`config.mk`:
```
export PLATFORM = asap7
export DESIGN_NAME = ctrl_pipeline_stages_flat
export DESIGN_NICKNAME = d
export VERILOG_FILES = /design/src/rtl/ctrl_pipeline_stages_pkg.sv /design/src/rtl/ctrl_pipeline_stages_if.sv /design/src/rtl/ctrl_pipeline_stages_stage_reg.sv /design/src/rtl/ctrl_pipeline_stages.sv /design/src/flat_wrapper.sv
export SDC_FILE = /design/constraint.sdc
export NUM_CORES = 1
export LEC_CHECK = 0
export BUFFER_PORTS_ARGS = -buffer_cell BUFx2_ASAP7_75t_R
export CORE_MARGIN = 1
export CORE_UTILIZATION = 52
export CORNER = WC
export DETAILED_ROUTE_END_ITERATION = 7
export GPL_ROUTABILITY_DRIVEN = 0
export PLACE_DENSITY = 0.93
export SKIP_LAST_GASP = 1
export SYNTH_ARGS = -nofsm -noshare
export SYNTH_HDL_FRONTEND = slang
export SYNTH_SLANG_ARGS = --single-unit
```
`constraint.sdc`:
```
# times in ps, capacitances in fF
create_clock -name clk -period 506 [get_ports clk]
set_clock_uncertainty 5 [all_clocks]
set_input_delay 50.6 -clock clk [delete_from_list [all_inputs] [get_ports clk]]
set_output_delay 50.6 -clock clk [all_outputs]
set_load 1 [all_outputs]
```
`src/rtl/ctrl_pipeline_stages_pkg.sv`:
```
// Shared control-word bit map and write-destination encodings for the control
// unit and the pipeline-register block.
package ctrl_pkg;

  localparam int CW_W = 24;

  localparam int B_LOAD       = 0;
  localparam int B_MEMTOREG   = 1;
  localparam int B_LOEN       = 2;
  localparam int B_RFEN       = 3;
  localparam int B_HIEN       = 4;
  localparam int B_MEM_MUX    = 5;
  localparam int B_DM_SE      = 6;
  localparam int F_DM_SIZE_LO = 7;
  localparam int F_DM_SIZE_HI = 8;
  localparam int B_DM_EN      = 9;
  localparam int B_DM_RW      = 10;
  localparam int F_ALUOP_LO   = 11;
  localparam int F_ALUOP_HI   = 13;
  localparam int F_S0S2_LO    = 14;
  localparam int F_S0S2_HI    = 15;
  localparam int B_RS_MUX     = 16;
  localparam int B_BASE_MUX   = 17;
  localparam int F_WD_LO      = 18;
  localparam int F_WD_HI      = 19;
  localparam int B_CMUX       = 20;
  localparam int B_JAL_ADDER  = 21;
  localparam int B_JUMP       = 22;
  localparam int B_COND_MUX   = 23;

  typedef enum logic [1:0] {
    WD_NONE = 2'b00,
    WD_RT   = 2'b01,
    WD_R31  = 2'b10,
    WD_RD   = 2'b11
  } wd_e;

  function automatic logic [4:0] resolve_dest(input logic [1:0] wd,
                                              input logic [4:0] rt,
                                              input logic [4:0] rd);
    case (wd_e'(wd))
      WD_RT:   return rt;
      WD_R31:  return 5'd31;
      WD_RD:   return rd;
      default: return 5'd0;
    endcase
  endfunction

endpackage

```
`src/rtl/ctrl_pipeline_stages_if.sv`:
```
// ID-stage inputs and per-stage control slices of the pipeline-register block.
interface ctrl_pipeline_stages_if #(
  parameter int CW_W  = ctrl_pkg::CW_W,
  parameter int CNT_W = 16
);
  logic [CW_W-1:0]  ctrl_id;
  logic [4:0]       rs_id;
  logic [4:0]       rt_id;
  logic [4:0]       rd_id;
  logic             flush;
  logic             hazard_stall;
  logic [6:0]       ex_ctrl;
  logic [4:0]       ex_dest;
  logic [5:0]       mem_ctrl;
  logic [4:0]       mem_dest;
  logic [4:0]       wb_ctrl;
  logic [4:0]       wb_dest;
  logic             ex_valid;
  logic             mem_valid;
  logic             wb_valid;
  logic [CNT_W-1:0] bubble_count;

  modport master (
    output ctrl_id, rs_id, rt_id, rd_id, flush,
    input  hazard_stall, ex_ctrl, ex_dest, mem_ctrl, mem_dest, wb_ctrl, wb_dest,
           ex_valid, mem_valid, wb_valid, bubble_count
  );

  modport slave (
    input  ctrl_id, rs_id, rt_id, rd_id, flush,
    output hazard_stall, ex_ctrl, ex_dest, mem_ctrl, mem_dest, wb_ctrl, wb_dest,
           ex_valid, mem_valid, wb_valid, bubble_count
  );
endinterface

```
`src/rtl/ctrl_pipeline_stages_stage_reg.sv`:
```
// One pipeline register: synchronous reset plus a synchronous clear that
// loads a bubble (all zeros) instead of the incoming data.
module ctrl_stage_reg #(
  parameter int W = 8
) (
  input  logic         clk,
  input  logic         reset,
  input  logic         clear,
  input  logic [W-1:0] din,
  output logic [W-1:0] dout
);
  logic [W-1:0] data_d;
  logic [W-1:0] data_q;

  always_comb begin
    data_d = clear ? '0 : din;
  end

  always_ff @(posedge clk) begin
    if (reset) begin
      data_q <= '0;
    end else begin
      data_q <= data_d;
    end
  end

  assign dout = data_q;
endmodule

```
`src/rtl/ctrl_pipeline_stages.sv`:
```
// ID/EX, EX/MEM and MEM/WB control registers with destination resolve,
// load-use hazard detection and a saturating bubble counter.
module ctrl_pipeline_stages #(
  parameter int CW_W  = ctrl_pkg::CW_W,
  parameter int CNT_W = 16
) (
  input  logic                  clk,
  input  logic                  reset,
  ctrl_pipeline_stages_if.slave bus
);
  import ctrl_pkg::*;

  // Each stage keeps only the bits consumed at or after it; every register
  // packs {control slice, dest[4:0], valid} with the slice starting at bit 6.
  localparam int SLICE_W  = F_S0S2_HI + 1;
  localparam int IDEX_W   = SLICE_W + 6;
  localparam int EXMEM_W  = B_DM_RW + 1 + 6;
  localparam int MEMWB_W  = B_HIEN + 1 + 6;

  logic [CW_W-1:0]    ctrl_in;
  logic [SLICE_W-1:0] slice_id;
  logic [4:0]         dest_id;
  logic [4:0]         ex_dest;
  logic               hazard;
  logic               stall;
  logic               idex_clear;
  logic [IDEX_W-1:0]  idex_din;
  logic [IDEX_W-1:0]  idex_q;
  logic [EXMEM_W-1:0] exmem_din;
  logic [EXMEM_W-1:0] exmem_q;
  logic [MEMWB_W-1:0] memwb_din;
  logic [MEMWB_W-1:0] memwb_q;
  logic [CNT_W-1:0]   bubble_count_d;
  logic [CNT_W-1:0]   bubble_count_q;

  assign ctrl_in = bus.ctrl_id;
  assign ex_dest = idex_q[5:1];

  always_comb begin
    dest_id  = resolve_dest(ctrl_in[F_WD_HI:F_WD_LO], bus.rt_id, bus.rd_id);
    slice_id = ctrl_in[SLICE_W-1:0];
    // Writes to r0 (or no destination at all) must never reach the register file.
    if (dest_id == 5'd0) begin
      slice_id[B_RFEN] = 1'b0;
    end

    hazard = idex_q[6+B_LOAD] && idex_q[6+B_RFEN] && (ex_dest != 5'd0) &&
             ((ex_dest == bus.rs_id) || (ex_dest == bus.rt_id));
    stall      = hazard && !bus.flush;
    idex_clear = bus.flush || stall;
    idex_din   = {slice_id, dest_id, (ctrl_in != '0)};
    exmem_din  = {idex_q[6 +: B_DM_RW+1], idex_q[5:0]};
    memwb_din  = {exmem_q[6 +: B_HIEN+1], exmem_q[5:0]};

    bubble_count_d = bubble_count_q;
    if (stall && (bubble_count_q != '1)) begin
      bubble_count_d = bubble_count_q + {{(CNT_W-1){1'b0}}, 1'b1};
    end
  end

  ctrl_stage_reg #(.W(IDEX_W)) u_idex (
    .clk(clk), .reset(reset), .clear(idex_clear), .din(idex_din), .dout(idex_q)
  );

  ctrl_stage_reg #(.W(EXMEM_W)) u_exmem (
    .clk(clk), .reset(reset), .clear(1'b0), .din(exmem_din), .dout(exmem_q)
  );

  ctrl_stage_reg #(.W(MEMWB_W)) u_memwb (
    .clk(clk), .reset(reset), .clear(1'b0), .din(memwb_din), .dout(memwb_q)
  );

  always_ff @(posedge clk) begin
    if (reset) begin
      bubble_count_q <= '0;
    end else begin
      bubble_count_q <= bubble_count_d;
    end
  end

  assign bus.hazard_stall = stall;
  assign bus.ex_ctrl      = {2'b00, idex_q[6+F_ALUOP_LO +: 5]};
  assign bus.ex_dest      = ex_dest;
  assign bus.ex_valid     = idex_q[0];
  assign bus.mem_ctrl     = exmem_q[6+B_MEM_MUX +: 6];
  assign bus.mem_dest     = exmem_q[5:1];
  assign bus.mem_valid    = exmem_q[0];
  assign bus.wb_ctrl      = memwb_q[6 +: 5];
  assign bus.wb_dest      = memwb_q[5:1];
  assign bus.wb_valid     = memwb_q[0];
  assign bus.bubble_count = bubble_count_q;
endmodule
```
`src/flat_wrapper.sv`:
```
// flat-port wrapper written by rule: the top's interface ports become plain ports
module ctrl_pipeline_stages_flat import ctrl_pkg::*;
#(
  parameter int CW_W  = ctrl_pkg::CW_W,
  parameter int CNT_W = 16
)
  (clk, reset, bus_ctrl_id, bus_rs_id, bus_rt_id, bus_rd_id, bus_flush, bus_hazard_stall, bus_ex_ctrl, bus_ex_dest, bus_mem_ctrl, bus_mem_dest, bus_wb_ctrl, bus_wb_dest, bus_ex_valid, bus_mem_valid, bus_wb_valid, bus_bubble_count);
  ctrl_pipeline_stages_if #(.CW_W(CW_W), .CNT_W(CNT_W)) bus_i ();
  input  logic clk;
  input  logic reset;
  input wire logic [$bits(bus_i.ctrl_id)-1:0] bus_ctrl_id;
  input wire logic [$bits(bus_i.rs_id)-1:0] bus_rs_id;
  input wire logic [$bits(bus_i.rt_id)-1:0] bus_rt_id;
  input wire logic [$bits(bus_i.rd_id)-1:0] bus_rd_id;
  input wire logic [$bits(bus_i.flush)-1:0] bus_flush;
  output wire logic [$bits(bus_i.hazard_stall)-1:0] bus_hazard_stall;
  output wire logic [$bits(bus_i.ex_ctrl)-1:0] bus_ex_ctrl;
  output wire logic [$bits(bus_i.ex_dest)-1:0] bus_ex_dest;
  output wire logic [$bits(bus_i.mem_ctrl)-1:0] bus_mem_ctrl;
  output wire logic [$bits(bus_i.mem_dest)-1:0] bus_mem_dest;
  output wire logic [$bits(bus_i.wb_ctrl)-1:0] bus_wb_ctrl;
  output wire logic [$bits(bus_i.wb_dest)-1:0] bus_wb_dest;
  output wire logic [$bits(bus_i.ex_valid)-1:0] bus_ex_valid;
  output wire logic [$bits(bus_i.mem_valid)-1:0] bus_mem_valid;
  output wire logic [$bits(bus_i.wb_valid)-1:0] bus_wb_valid;
  output wire logic [$bits(bus_i.bubble_count)-1:0] bus_bubble_count;
  assign bus_i.ctrl_id = bus_ctrl_id;
  assign bus_i.rs_id = bus_rs_id;
  assign bus_i.rt_id = bus_rt_id;
  assign bus_i.rd_id = bus_rd_id;
  assign bus_i.flush = bus_flush;
  assign bus_hazard_stall = bus_i.hazard_stall;
  assign bus_ex_ctrl = bus_i.ex_ctrl;
  assign bus_ex_dest = bus_i.ex_dest;
  assign bus_mem_ctrl = bus_i.mem_ctrl;
  assign bus_mem_dest = bus_i.mem_dest;
  assign bus_wb_ctrl = bus_i.wb_ctrl;
  assign bus_wb_dest = bus_i.wb_dest;
  assign bus_ex_valid = bus_i.ex_valid;
  assign bus_mem_valid = bus_i.mem_valid;
  assign bus_wb_valid = bus_i.wb_valid;
  assign bus_bubble_count = bus_i.bubble_count;
  ctrl_pipeline_stages #(.CW_W(CW_W), .CNT_W(CNT_W)) u_core (.clk(clk), .reset(reset), .bus(bus_i));
endmodule
```
==> results of run 1 <==
[worst max-delay path: stages (launching register included)]
cell and delay, ps:
DFFHQNx1_ASAP7_75t_R 114, XOR2x2_ASAP7_75t_R 62, AND5x1_ASAP7_75t_R 76, OA21x2_ASAP7_75t_R 47, BUFx2_ASAP7_75t_R 31
[placed cells by master (no fill, tap or decap), types with 2 or more instances in the layout]
cell type / count
AND5x1_ASAP7_75t_R: 4
INVx3_ASAP7_75t_R: 2
OR4x1_ASAP7_75t_R: 7
TIELOx1_ASAP7_75t_R: 2
DFFHQNx1_ASAP7_75t_R: 66
AND2x2_ASAP7_75t_R: 21
AND3x2_ASAP7_75t_R: 2
INVx5_ASAP7_75t_R: 2
XOR2x2_ASAP7_75t_R: 10
NAND2x1_ASAP7_75t_R: 10
OR5x1_ASAP7_75t_R: 5
BUFx2_ASAP7_75t_R: 144
AOI21x1_ASAP7_75t_R: 2
OA21x2_ASAP7_75t_R: 7
AND4x1_ASAP7_75t_R: 5
NOR2x1_ASAP7_75t_R: 35
OA211x2_ASAP7_75t_R: 4
OR3x1_ASAP7_75t_R: 4
AO21x1_ASAP7_75t_R: 20
INVx1_ASAP7_75t_R: 53
AND3x1_ASAP7_75t_R: 15
NAND3x1_ASAP7_75t_R: 2
[path summary, 6_finish.rpt]
kind / from / end / slack [ps]
worst max-delay path: u_core.u_idex.dout[1] / bus_hazard_stall / 26
worst min-delay path: bus_rd_id[3] / u_core.u_idex.dout[4] / 10
worst max register to register: u_core.bus.bubble_count[13] / u_core.bus.bubble_count[7] / 35
worst min register to register: u_core.u_exmem.dout[8] / u_core.u_memwb.dout[8] / 59
[report_power, final]
group	switching [uW]	total [uW]	internal, uW
clock network	44.7	86.9	42.2
registers	1.87	126	124
logic	9.74	24.3	14.1
[timing repair]
| item | 4_1_cts | 5_1_grt |
|---|---|---|
| hold buffers | 22 | 14 |
| setup buffers | 3 | 0 |
| endpoints found under the setup margin | 1 | 0 |
| endpoints found under the hold margin | 18 | 14 |
[sequential cells by signal (all words and copies together), names as in the netlist]
name                     cells
u_core.u_exmem.dout         17
u_core.u_memwb.dout         11
u_core.bus.bubble_count     16
u_core.u_idex.dout          22
[logic make-up (layout without fill, tap and decap cells)]
| logic type | after synthesis | count (layout) | share of synthesized area (%) |
|---|---|---|---|
| simple gates | 112 | 112 | 26.0 |
| xor+xnor | 10 | 10 | 3.98 |
| other cells | 1 | 2 | 0.109 |
| flops | 66 | 66 | 47.8 |
| buf+inv | 91 | 205 | 13.5 |
| compound gates | 34 | 35 | 8.61 |
[layout make-up]
type / instances / area [um2]
Fill cell: 384 / 24.7
Clock buffer: 12 / 1.41
Inverter: 53 / 2.32
Timing Repair Buffer: 136 / 9.93
Tap cell: 64 / 1.87
Multi-Input combinational cell: 157 / 15.7
Tie cell: 2 / 0.0875
Sequential cell: 66 / 19.2
Clock inverter: 4 / 0.350
[metrics by stage]
| stage | total power (uW) | util, % | setup WS [ps] | std cells |
|---|---|---|---|---|
| 3_5_place_dp | 151 | 61.1 | 35.8 | 438 |
| 5_1_grt | 243 | 67.3 | 9.58 | 494 |
| 2_1_floorplan | 145 | - | 84.6 | 315 |
| 6_report | 237 | 67.3 | 25.7 | 494 |
| 4_1_cts | 236 | 66.0 | 26.7 | 480 |
| 3_3_place_gp | 151 | 61.1 | 48.2 | 438 |
[routing by layer]
metal,track usage [%],up-vias,part of all wire [%]
M1,-,1190,-
M2,16.6,1461,34
M3,17.1,181,49
M4,3.42,60,9.6
M5,5.04,0,6.8
M6,0,0,0
M7,0,-,0
==> impl_results.md, run 1 <==
- Sequential-to-total area share from yosys stat: between 40% and 50%
- Total gr overflow: 0
- Leakage component of the power: around 0.63 uW
- M3 wire len: slightly below 400 um
- Ranking of synthesized cells by instance count: DFFHQNx1_ASAP7_75t_R (66), INVx1_ASAP7_75t_R (53), NOR2x1_ASAP7_75t_R (35), BUFx2_ASAP7_75t_R (32), AND2x2_ASAP7_75t_R (21)
- TritonCTS clock tree: built
- Sort of element at the end of the critical path: primary output
- Leading area contributor after synthesis: DFFHQNx1_ASAP7_75t_R
- Count of state elements after synthesis: 66
- Warnings from Yosys: 1
- Async set-reset flop share out of synthesis: 0%
- Unrepaired setup endpoints after global routing: no
- Maximum fanout encountered on the critical timing path: 5
- Classification of the worst setup path: reg -> out
- Via-to-Cell Ratio: 5.85
- Total routed wire length on the M2 layer: approximately 270 um
- Number of antenna diodes: 0
- Count of clock tree sinks: 66
- Global-route wire length before repair: ~1200 um
- Slew at the pin closest to its max-slew limit: around 180 ps
- Area share of the leading cell type in the synthesized netlist: between 40% and 50%
- Headroom to the max-slew limit: between 40% and 50%
- Worst slack on hold paths: 10.4 ps
- Area of the die: approximately 120 um2
- Depth of the worst register-to-register path: 5
- Number of pins with negative max-slew slack in the final report: 0
- M4 routed WL: between 70 and 80 um
- Setup violations, final: 0
- Startpoint type of the worst setup path: flop
- Max Fclk: approximately 2.1 GHz
- Final period demand of the worst path: between 400 and 500 ps
- Most used standard cell by instance count after synthesis: DFFHQNx1_ASAP7_75t_R
- Top_reg_cell synth: DFFHQNx1_ASAP7_75t_R
- Accumulated negative setup slack: 0 ps
- Core Area: between 70 and 80 um2
- Status: finished, final reports clean
- Largest cells by area after synthesis: DFFHQNx1_ASAP7_75t_R (48%), NOR2x1_ASAP7_75t_R (7.6%), BUFx2_ASAP7_75t_R (5.8%)
- Hold violation count in the final report: 0
- Clock latency at the later pin of the worst-skew pair: between 90 and 100 ps
- Number of port buffers: between 90 and 100
- Row cnt: 32
- Initial Utilization: 53.3%
- Post-layout instance area: 50.9 um2
- Quantity of gates resized following cts: 0
- Number of maximum-capacitance violations: 0
- Clock transition time at the flip-flop clock pins of the worst setup and hold paths: 55 ps
- Class of the tightest hold or removal check: in -> reg
- Maximum number of pins on one net before global-route repair: 33
- Clock root cell: BUFx2_ASAP7_75t_R
- Total Routing Usage GR: roughly 8.6%
- Mean instance size in the synthesized netlist: around 0.13 um2
- Placed inst area: 46.2 um2
- CTS H-Tree Depth: 3
- Average detailed-routed wire length per instance: around 1.6 um
- Number of nets at the end of the flow: between 400 and 500
- Detailed-routing iteration count for the pre-antenna-repair pass: 4
- Count of pins on the block boundary: 95
- Remaining routing DRC violations: 0
- Total length of routed wires: around 790 um
- Height of the die: ~11 um
- Routed vias: between 2000 and 3000
- Via count of the first global-routing pass: 2851
- Floorplan die width: ~11 um
- First-iteration detailed-routing DRC count: 22
- Post-synthesis cell area: about 40 um2
- Worst EP arrival: between 400 and 500 ps
- Buffer depth of the longest clock path: 2
- Post-Syn Instances: 314
- Ratio of final minimum period to clock period: between 90% and 100%
- Pwr per Cell Area: between 4000 and 5000 nW/um2
- Signed area change from the synthesized netlist to the final layout: 26.3%
- Worst hold stages: 3
- Post-detail-place hpwl: around 560 um
- Maximum vdd ir drop: between 1.5 and 2 mV
- Worst endpoint required time: around 450 ps
- Number of distinct library cell variants in the gate-level netlist after synthesis: 27
- Share of final-layout standard cells stronger than drive strength 1: 46.0%
- Antenna-violating nets left: 0
- CTS buffer count: 9
No activity file was read; power rests on OpenSTA's default activity.
==> run 2, diff against run 1 <==
--- a/config.mk
+++ b/config.mk
@@ -6,6 +6,7 @@
 export NUM_CORES = 1
 export LEC_CHECK = 0
 export BUFFER_PORTS_ARGS = -buffer_cell BUFx2_ASAP7_75t_R
+export CORE_ASPECT_RATIO = 1.2
 export CORE_MARGIN = 1
 export CORE_UTILIZATION = 52
 export CORNER = WC
==> run 2 against run 1 <==
Final cell count up 1.2%. Clock power is 6.8% higher. Via count shrank 0.41%. Core utilization up 0.46 points. Sequential cell count did not move. Sequential power is essentially flat. Die area up 0.12%. Non-clock buffer count unchanged. Wire length decreased by 2.2%. Maximum frequency up 2.6%. Largest cell class unchanged. Highest routed layer unchanged.
==> impl_results.md, run 2 (synthesized netlist as in run 1, its figures left out) <==
- Status: finished, final reports clean
- Quantity of gates resized following cts: 0
- TritonCTS clock tree: built
- Unrepaired setup endpoints after global routing: no
- CTS H-Tree Depth: 3
- Switching Share: a little under a quarter
- Core Area: ~76 um2
- Number of maximum-capacitance violations: 0
- Via count of the first global-routing pass: ~3000
- Accumulated negative setup slack: 0 ps
- Share of final-layout standard cells stronger than drive strength 1: 46.0%
- Instance count after placement with tap cells included: 441
- Total Routing Usage GR: 8.40%
- Area of the die: approximately 120 um2
- Buffer depth of the longest clock path: 2
- Detailed-routing iteration count for the pre-antenna-repair pass: 2
- Headroom to the max-slew limit: 40.9%
- Commonest non-fill, non-tap cells in the layout: BUFx2_ASAP7_75t_R (145), DFFHQNx1_ASAP7_75t_R (66), INVx1_ASAP7_75t_R (53), NOR2x1_ASAP7_75t_R (35), AND2x2_ASAP7_75t_R (21)
- Number of port buffers: 92
- Total gr overflow: 0
- Hold violation count in the final report: 0
- Leakage component of the power: 0.638 uW
- Global-route wire length before repair: between 1000 and 1500 um
- Max Fclk: between 2 and 2.5 GHz
- Remaining routing DRC violations: 0
- Maximum fanout encountered on the critical timing path: 4
- Crit path buffers/inverters: 1
- Core occupancy in the finished layout: 67.8%
- Slowest Stage Delay on Critical Path: around 110 ps
- Pwr per Cell Area: between 4000 and 5000 nW/um2
- Worst slack on hold paths: between 6 and 7 ps
- Routed vias: between 2000 and 3000
- Antenna-violating nets left: 0
- Part of the power in the clock network: 38.2%
- Height of the die: 11.6 um
- Cell Count, Final, Fillers Out: 500
- Setup violations, final: 0
- Ratio of final minimum period to clock period: 92.5%
- Count of clock tree sinks: 66
- Sequential Power Share: just over 50%
- Class of the tightest hold or removal check: in -> reg
- Maximum vdd ir drop: roughly 1.5 mV
- Total length of routed wires: roughly 770 um
- Number of pins with negative max-slew slack in the final report: 0
- Number of nets at the end of the flow: ~470
- Initial Utilization: a little over half
- Clock transition time at the flip-flop clock pins of the worst setup and hold paths: 54 ps
- Worst EP arrival: just over 400 ps
- Worst endpoint required time: 450 ps
- Combinational share of power: ~10%
- Count of pins on the block boundary: 95
- Leading cell type in the layout, fill and taps excluded: BUFx2_ASAP7_75t_R
- Psw: 56.2 uW
- Maximum number of pins on one net before global-route repair: 24
- Number of antenna diodes: 0
- Classification of the worst setup path: reg -> out
- Row cnt: 35
- Average detailed-routed wire length per instance: between 1.5 and 2 um
- Post-layout instance area: between 50 and 60 um2
- Final period demand of the worst path: 468 ps
- Slew at the pin closest to its max-slew limit: 189 ps
- First-iteration detailed-routing DRC count: 18
- Signed area change from the synthesized netlist to the final layout: 27.0%
- Sort of element at the end of the critical path: primary output
- Placed inst area: 46.1 um2
- Clock latency at the later pin of the worst-skew pair: roughly 97 ps
- Clock root cell: BUFx2_ASAP7_75t_R
- Cell with the largest stage delay on the worst path: DFFHQNx1_ASAP7_75t_R
- Startpoint type of the worst setup path: flop
- Via-to-Cell Ratio: roughly 5.8
- Cell-internal power: between 150 and 200 uW
- Flip-flop count of the largest register after layout: 22
- Post-detail-place hpwl: between 500 and 600 um
- Cell chain of the critical path: XOR2x2 > AND5x1 > OA21x2 > BUFx2
- Cell family contributing the most delay on the critical path: flip-flops
- Floorplan die width: 10.0 um
- CTS buffer count: 9
-- run 2: cell types whose count changed in the layout (fill, tap and decap cells not counted), sizes merged --
cell	delta
BUF	+1
INV	-1
-- run 2: area by class of cell --
type                       count  area [um2]
clock buffer                  13        1.62
clock inverter                 3       0.292
sequential                    66        19.2
multi-input combinational    157        15.7
tie                            2      0.0875
timing repair buffer         136        9.91
inverter                      53        2.32
tap                           70        2.04
fill                         395        24.3
-- run 2: power groups by stage --
| stage | Sequential (uW) | Clock (uW) | Combinational [uW] |
|---|---|---|---|
| after CTS | 126 | 93.4 | 24.2 |
| after detailed placement | 131 | 0 | 20.0 |
| after global routing | 126 | 97.0 | 25.7 |
| after floorplan | 131 | 0 | 13.9 |
| after global placement | 131 | 0 | 19.6 |
| final | 126 | 92.8 | 24.4 |
-- run 2: worst paths after layout --
| check | start | end | slack, ps | cells past startpoint |
|---|---|---|---|---|
| worst max-delay path | u_core.u_idex.dout[1] | bus_hazard_stall | 38 | 4 |
| worst min-delay path | bus_rt_id[1] | u_core.u_idex.dout[2] | 7 | 3 |
| worst max register to register | u_core.bus.bubble_count[5] | u_core.bus.bubble_count[7] | 44 | 5 |
| worst min register to register | u_core.u_idex.dout[8] | u_core.u_exmem.dout[8] | 57 | 1 |
-- run 2: per-stage QoR --
stage / setup WS [ps] / total power (uW)
6_report: 38.0 / 243
3_3_place_gp: 46.2 / 151
4_1_cts: 34.7 / 243
3_5_place_dp: 33.3 / 151
5_1_grt: 22.7 / 249
2_1_floorplan: 84.6 / 145
-- run 2: tightest hold or removal path, stage by stage --
cell	delay, ps
BUFx2_ASAP7_75t_R	28
AO21x1_ASAP7_75t_R	31
AND2x2_ASAP7_75t_R	27
-- run 2: timing repair --
action	in CTS	in global routing
setup buffers	7	0
hold buffers	34	1
endpoints found under the setup margin	1	0
endpoints found under the hold margin	25	1
-- run 2: metal layers --
layer,track usage [%],vias to the layer above,wire [um]
M1,-,1190,-
M2,14.8,1424,245
M3,17.6,205,377
M4,4.47,61,95
M5,4.26,0,50
M6,0,0,0
M7,0,-,0
==> run 3, diff against run 2 <==
--- a/config.mk
+++ b/config.mk
@@ -6,13 +6,14 @@
 export NUM_CORES = 1
 export LEC_CHECK = 0
 export BUFFER_PORTS_ARGS = -buffer_cell BUFx2_ASAP7_75t_R
+export CAP_MARGIN = 20
 export CORE_ASPECT_RATIO = 1.2
 export CORE_MARGIN = 1
 export CORE_UTILIZATION = 52
 export CORNER = WC
 export DETAILED_ROUTE_END_ITERATION = 7
 export GPL_ROUTABILITY_DRIVEN = 0
-export PLACE_DENSITY = 0.93
+export PLACE_DENSITY = 0.81
 export SKIP_LAST_GASP = 1
 export SYNTH_ARGS = -nofsm -noshare
 export SYNTH_HDL_FRONTEND = slang
==> run 3 against run 2 <==
Sequential share of layout area down 0.68 points. Global-route usage down 0.15 points. Wire length down 1.7%. Total power up 8.3%. Critical endpoint unchanged. Highest routed layer unchanged.
==> impl_results.md, run 3 (synthesized netlist as in run 1, its figures left out) <==
- Status: finished, final reports clean
- Clock transition time at the flip-flop clock pins of the worst setup and hold paths: ~65 ps
- Maximum number of pins on one net before global-route repair: 33
- Psw: between 50 and 60 uW
- Count of clock tree sinks: 66
- Switching Share: a little under a quarter
- Cell with the largest stage delay on the worst path: DFFHQNx1_ASAP7_75t_R
- Quantity of gates resized following cts: 0
- Part of the power in the clock network: 42.8%
- Number of antenna diodes: 0
- Ratio of final minimum period to clock period: around 94%
- Startpoint type of the worst setup path: flop
- Max Fclk: ~2.1 GHz
- Clock root cell: BUFx2_ASAP7_75t_R
- Leading cell type in the layout, fill and taps excluded: BUFx2_ASAP7_75t_R
- Sequential Power Share: about 48%
- Antenna-violating nets left: 0
- Sort of element at the end of the critical path: primary output
- CTS H-Tree Depth: 3
- Initial Utilization: a little over half
- Via-to-Cell Ratio: approximately 5.7
- Row cnt: 35
- Leakage component of the power: 0.653 uW
- Remaining routing DRC violations: 0
- Slew at the pin closest to its max-slew limit: roughly 180 ps
- Unrepaired setup endpoints after global routing: no
- Setup violations, final: 0
- Instance count after placement with tap cells included: ~440
- Share of final-layout standard cells stronger than drive strength 1: a little under half
- Final worst-path setup slack: around 28 ps
- Slowest Stage Delay on Critical Path: between 100 and 150 ps
- Cell-internal power: approximately 200 uW
- Number of maximum-capacitance violations: 0
- Class of the tightest hold or removal check: in -> reg
- Height of the die: approximately 12 um
- Cell Count, Final, Fillers Out: approximately 500
- Number of nets at the end of the flow: 471
- Depth of the worst register-to-register path: 6
- Total length of routed wires: roughly 760 um
- Final period demand of the worst path: ~480 ps
- Core Area: 75.5 um2
- Pwr per Cell Area: 5040 nW/um2
- Combinational share of power: under 10%
- Average detailed-routed wire length per instance: 1.50 um
- Detailed-routing iteration count for the pre-antenna-repair pass: 4
- Number of port buffers: slightly above 90
- Commonest non-fill, non-tap cells in the layout: BUFx2_ASAP7_75t_R (148), DFFHQNx1_ASAP7_75t_R (66), INVx1_ASAP7_75t_R (53), NOR2x1_ASAP7_75t_R (35), AND2x2_ASAP7_75t_R (21)
- Total gr overflow: 0
- Cell chain of the critical path: XOR2x2 > AND5x1 > OA21x2 > BUFx2
- Worst hold stages: 3
- Classification of the worst setup path: reg -> out
- TritonCTS clock tree: built
- CTS buffer count: 9
- Total Routing Usage GR: a little over 8%
- End of the worst register-to-register path: u_core.bus.bubble_count[15]
- Core occupancy in the finished layout: around 70%
- Worst slack at placement: 37.4 ps
- Via count of the first global-routing pass: around 2800
- Count of pins on the block boundary: 95
- Flip-flop count of the largest register after layout: 22
- Area of the die: 117 um2
- Flop2flop setup slack: 46 ps
- Worst endpoint required time: 450 ps
- Accumulated negative setup slack: 0 ps
- Maximum vdd ir drop: between 1.5 and 2 mV
- Startpoint of the tightest hold check path: bus_ctrl_id[22]
- Worst EP arrival: ~420 ps
- First-iteration detailed-routing DRC count: 52
- Post-detail-place hpwl: about 530 um
- Buffer depth of the longest clock path: 2
- Maximum fanout encountered on the critical timing path: 5
- Hold Path Sink: u_core.u_idex.dout[0]
- Floorplan die width: 10.0 um
- Clock latency at the later pin of the worst-skew pair: 100 ps
- Startpoint of the worst register-to-register path: u_core.u_idex.dout[2]
- Hold violation count in the final report: 0
- Headroom to the max-slew limit: between 40 and 50%
- Routed vias: ~2900
- Global-route wire length before repair: ~1200 um
- Number of pins with negative max-slew slack in the final report: 0
- Signed area change from the synthesized netlist to the final layout: 29.4%
run 3: how the worst max path moves through the flow:
stage | end | slack (ps) | start | cells past startpoint
after floorplan | u_core.bus.bubble_count[3] | 85 | u_core.u_idex.dout[1] | 7
after global placement | u_core.bus.bubble_count[15] | 48 | u_core.u_idex.dout[1] | 5
after detailed placement | u_core.bus.bubble_count[13] | 37 | u_core.u_idex.dout[2] | 5
after CTS | bus_hazard_stall | 25 | u_core.u_idex.dout[2] | 4
after global routing | bus_hazard_stall | 10 | u_core.u_idex.dout[2] | 4
final | bus_hazard_stall | 28 | u_core.u_idex.dout[2] | 4
run 3: repair_timing:
item	CTS	global route
setup buffers	7	0
hold buffers	34	3
setup endpoints to repair	1	0
hold endpoints to repair	18	3
run 3: final cells by class:
type | instances | area (um2)
Fill cell | 383 | 23.4
Sequential cell | 66 | 19.2
Multi-Input combinational cell | 157 | 15.7
Timing Repair Buffer | 140 | 10.2
Inverter | 53 | 2.32
Tap cell | 70 | 2.04
Clock buffer | 12 | 1.97
Clock inverter | 4 | 0.583
Tie cell | 2 | 0.0875
run 3: routing by layer:
layer | wire length, um | up-vias | share of wire, % | track usage [%]
M3 | 357 | 194 | 47 | 15.9
M1 | - | 1198 | - | -
M5 | 42 | 0 | 5.6 | 4.23
M2 | 262 | 1419 | 35 | 15.7
M4 | 92 | 51 | 12 | 4.89
M7 | 0 | - | 0 | 0
M6 | 0 | 0 | 0 | 0
run 3: worst max-delay path, delay by kind of cell (launching register included):
kind | cells | cell delay, ps
buffers and inverters | 1 | 30
xor gates and xnor gates | 1 | 61
AOI/OAI and AO/OA | 1 | 47
and+or+nand+nor | 1 | 74
DFF | 1 | 113
run 3: per-stage QoR:
stage / cell area, um2 / hold slack, ps / total power, uW
3_3_place_gp: 46.3 / 66.7 / 151
2_1_floorplan: 40.3 / 48.5 / 145
6_report: 52.1 / 15.1 / 263
3_5_place_dp: 46.3 / 67.1 / 151
4_1_cts: 51.9 / 2.19 / 263
5_1_grt: 52.1 / 8.14 / 269
run 3: power by group through the flow:
| stage | Clock, uW | Combinational [uW] | Sequential [uW] |
|---|---|---|---|
| 2_1_floorplan | 0 | 13.9 | 131 |
| 3_3_place_gp | 0 | 19.8 | 131 |
| 3_5_place_dp | 0 | 20.1 | 131 |
| 4_1_cts | 113 | 24.3 | 126 |
| 5_1_grt | 117 | 26.0 | 126 |
| 6_report | 113 | 24.7 | 126 |
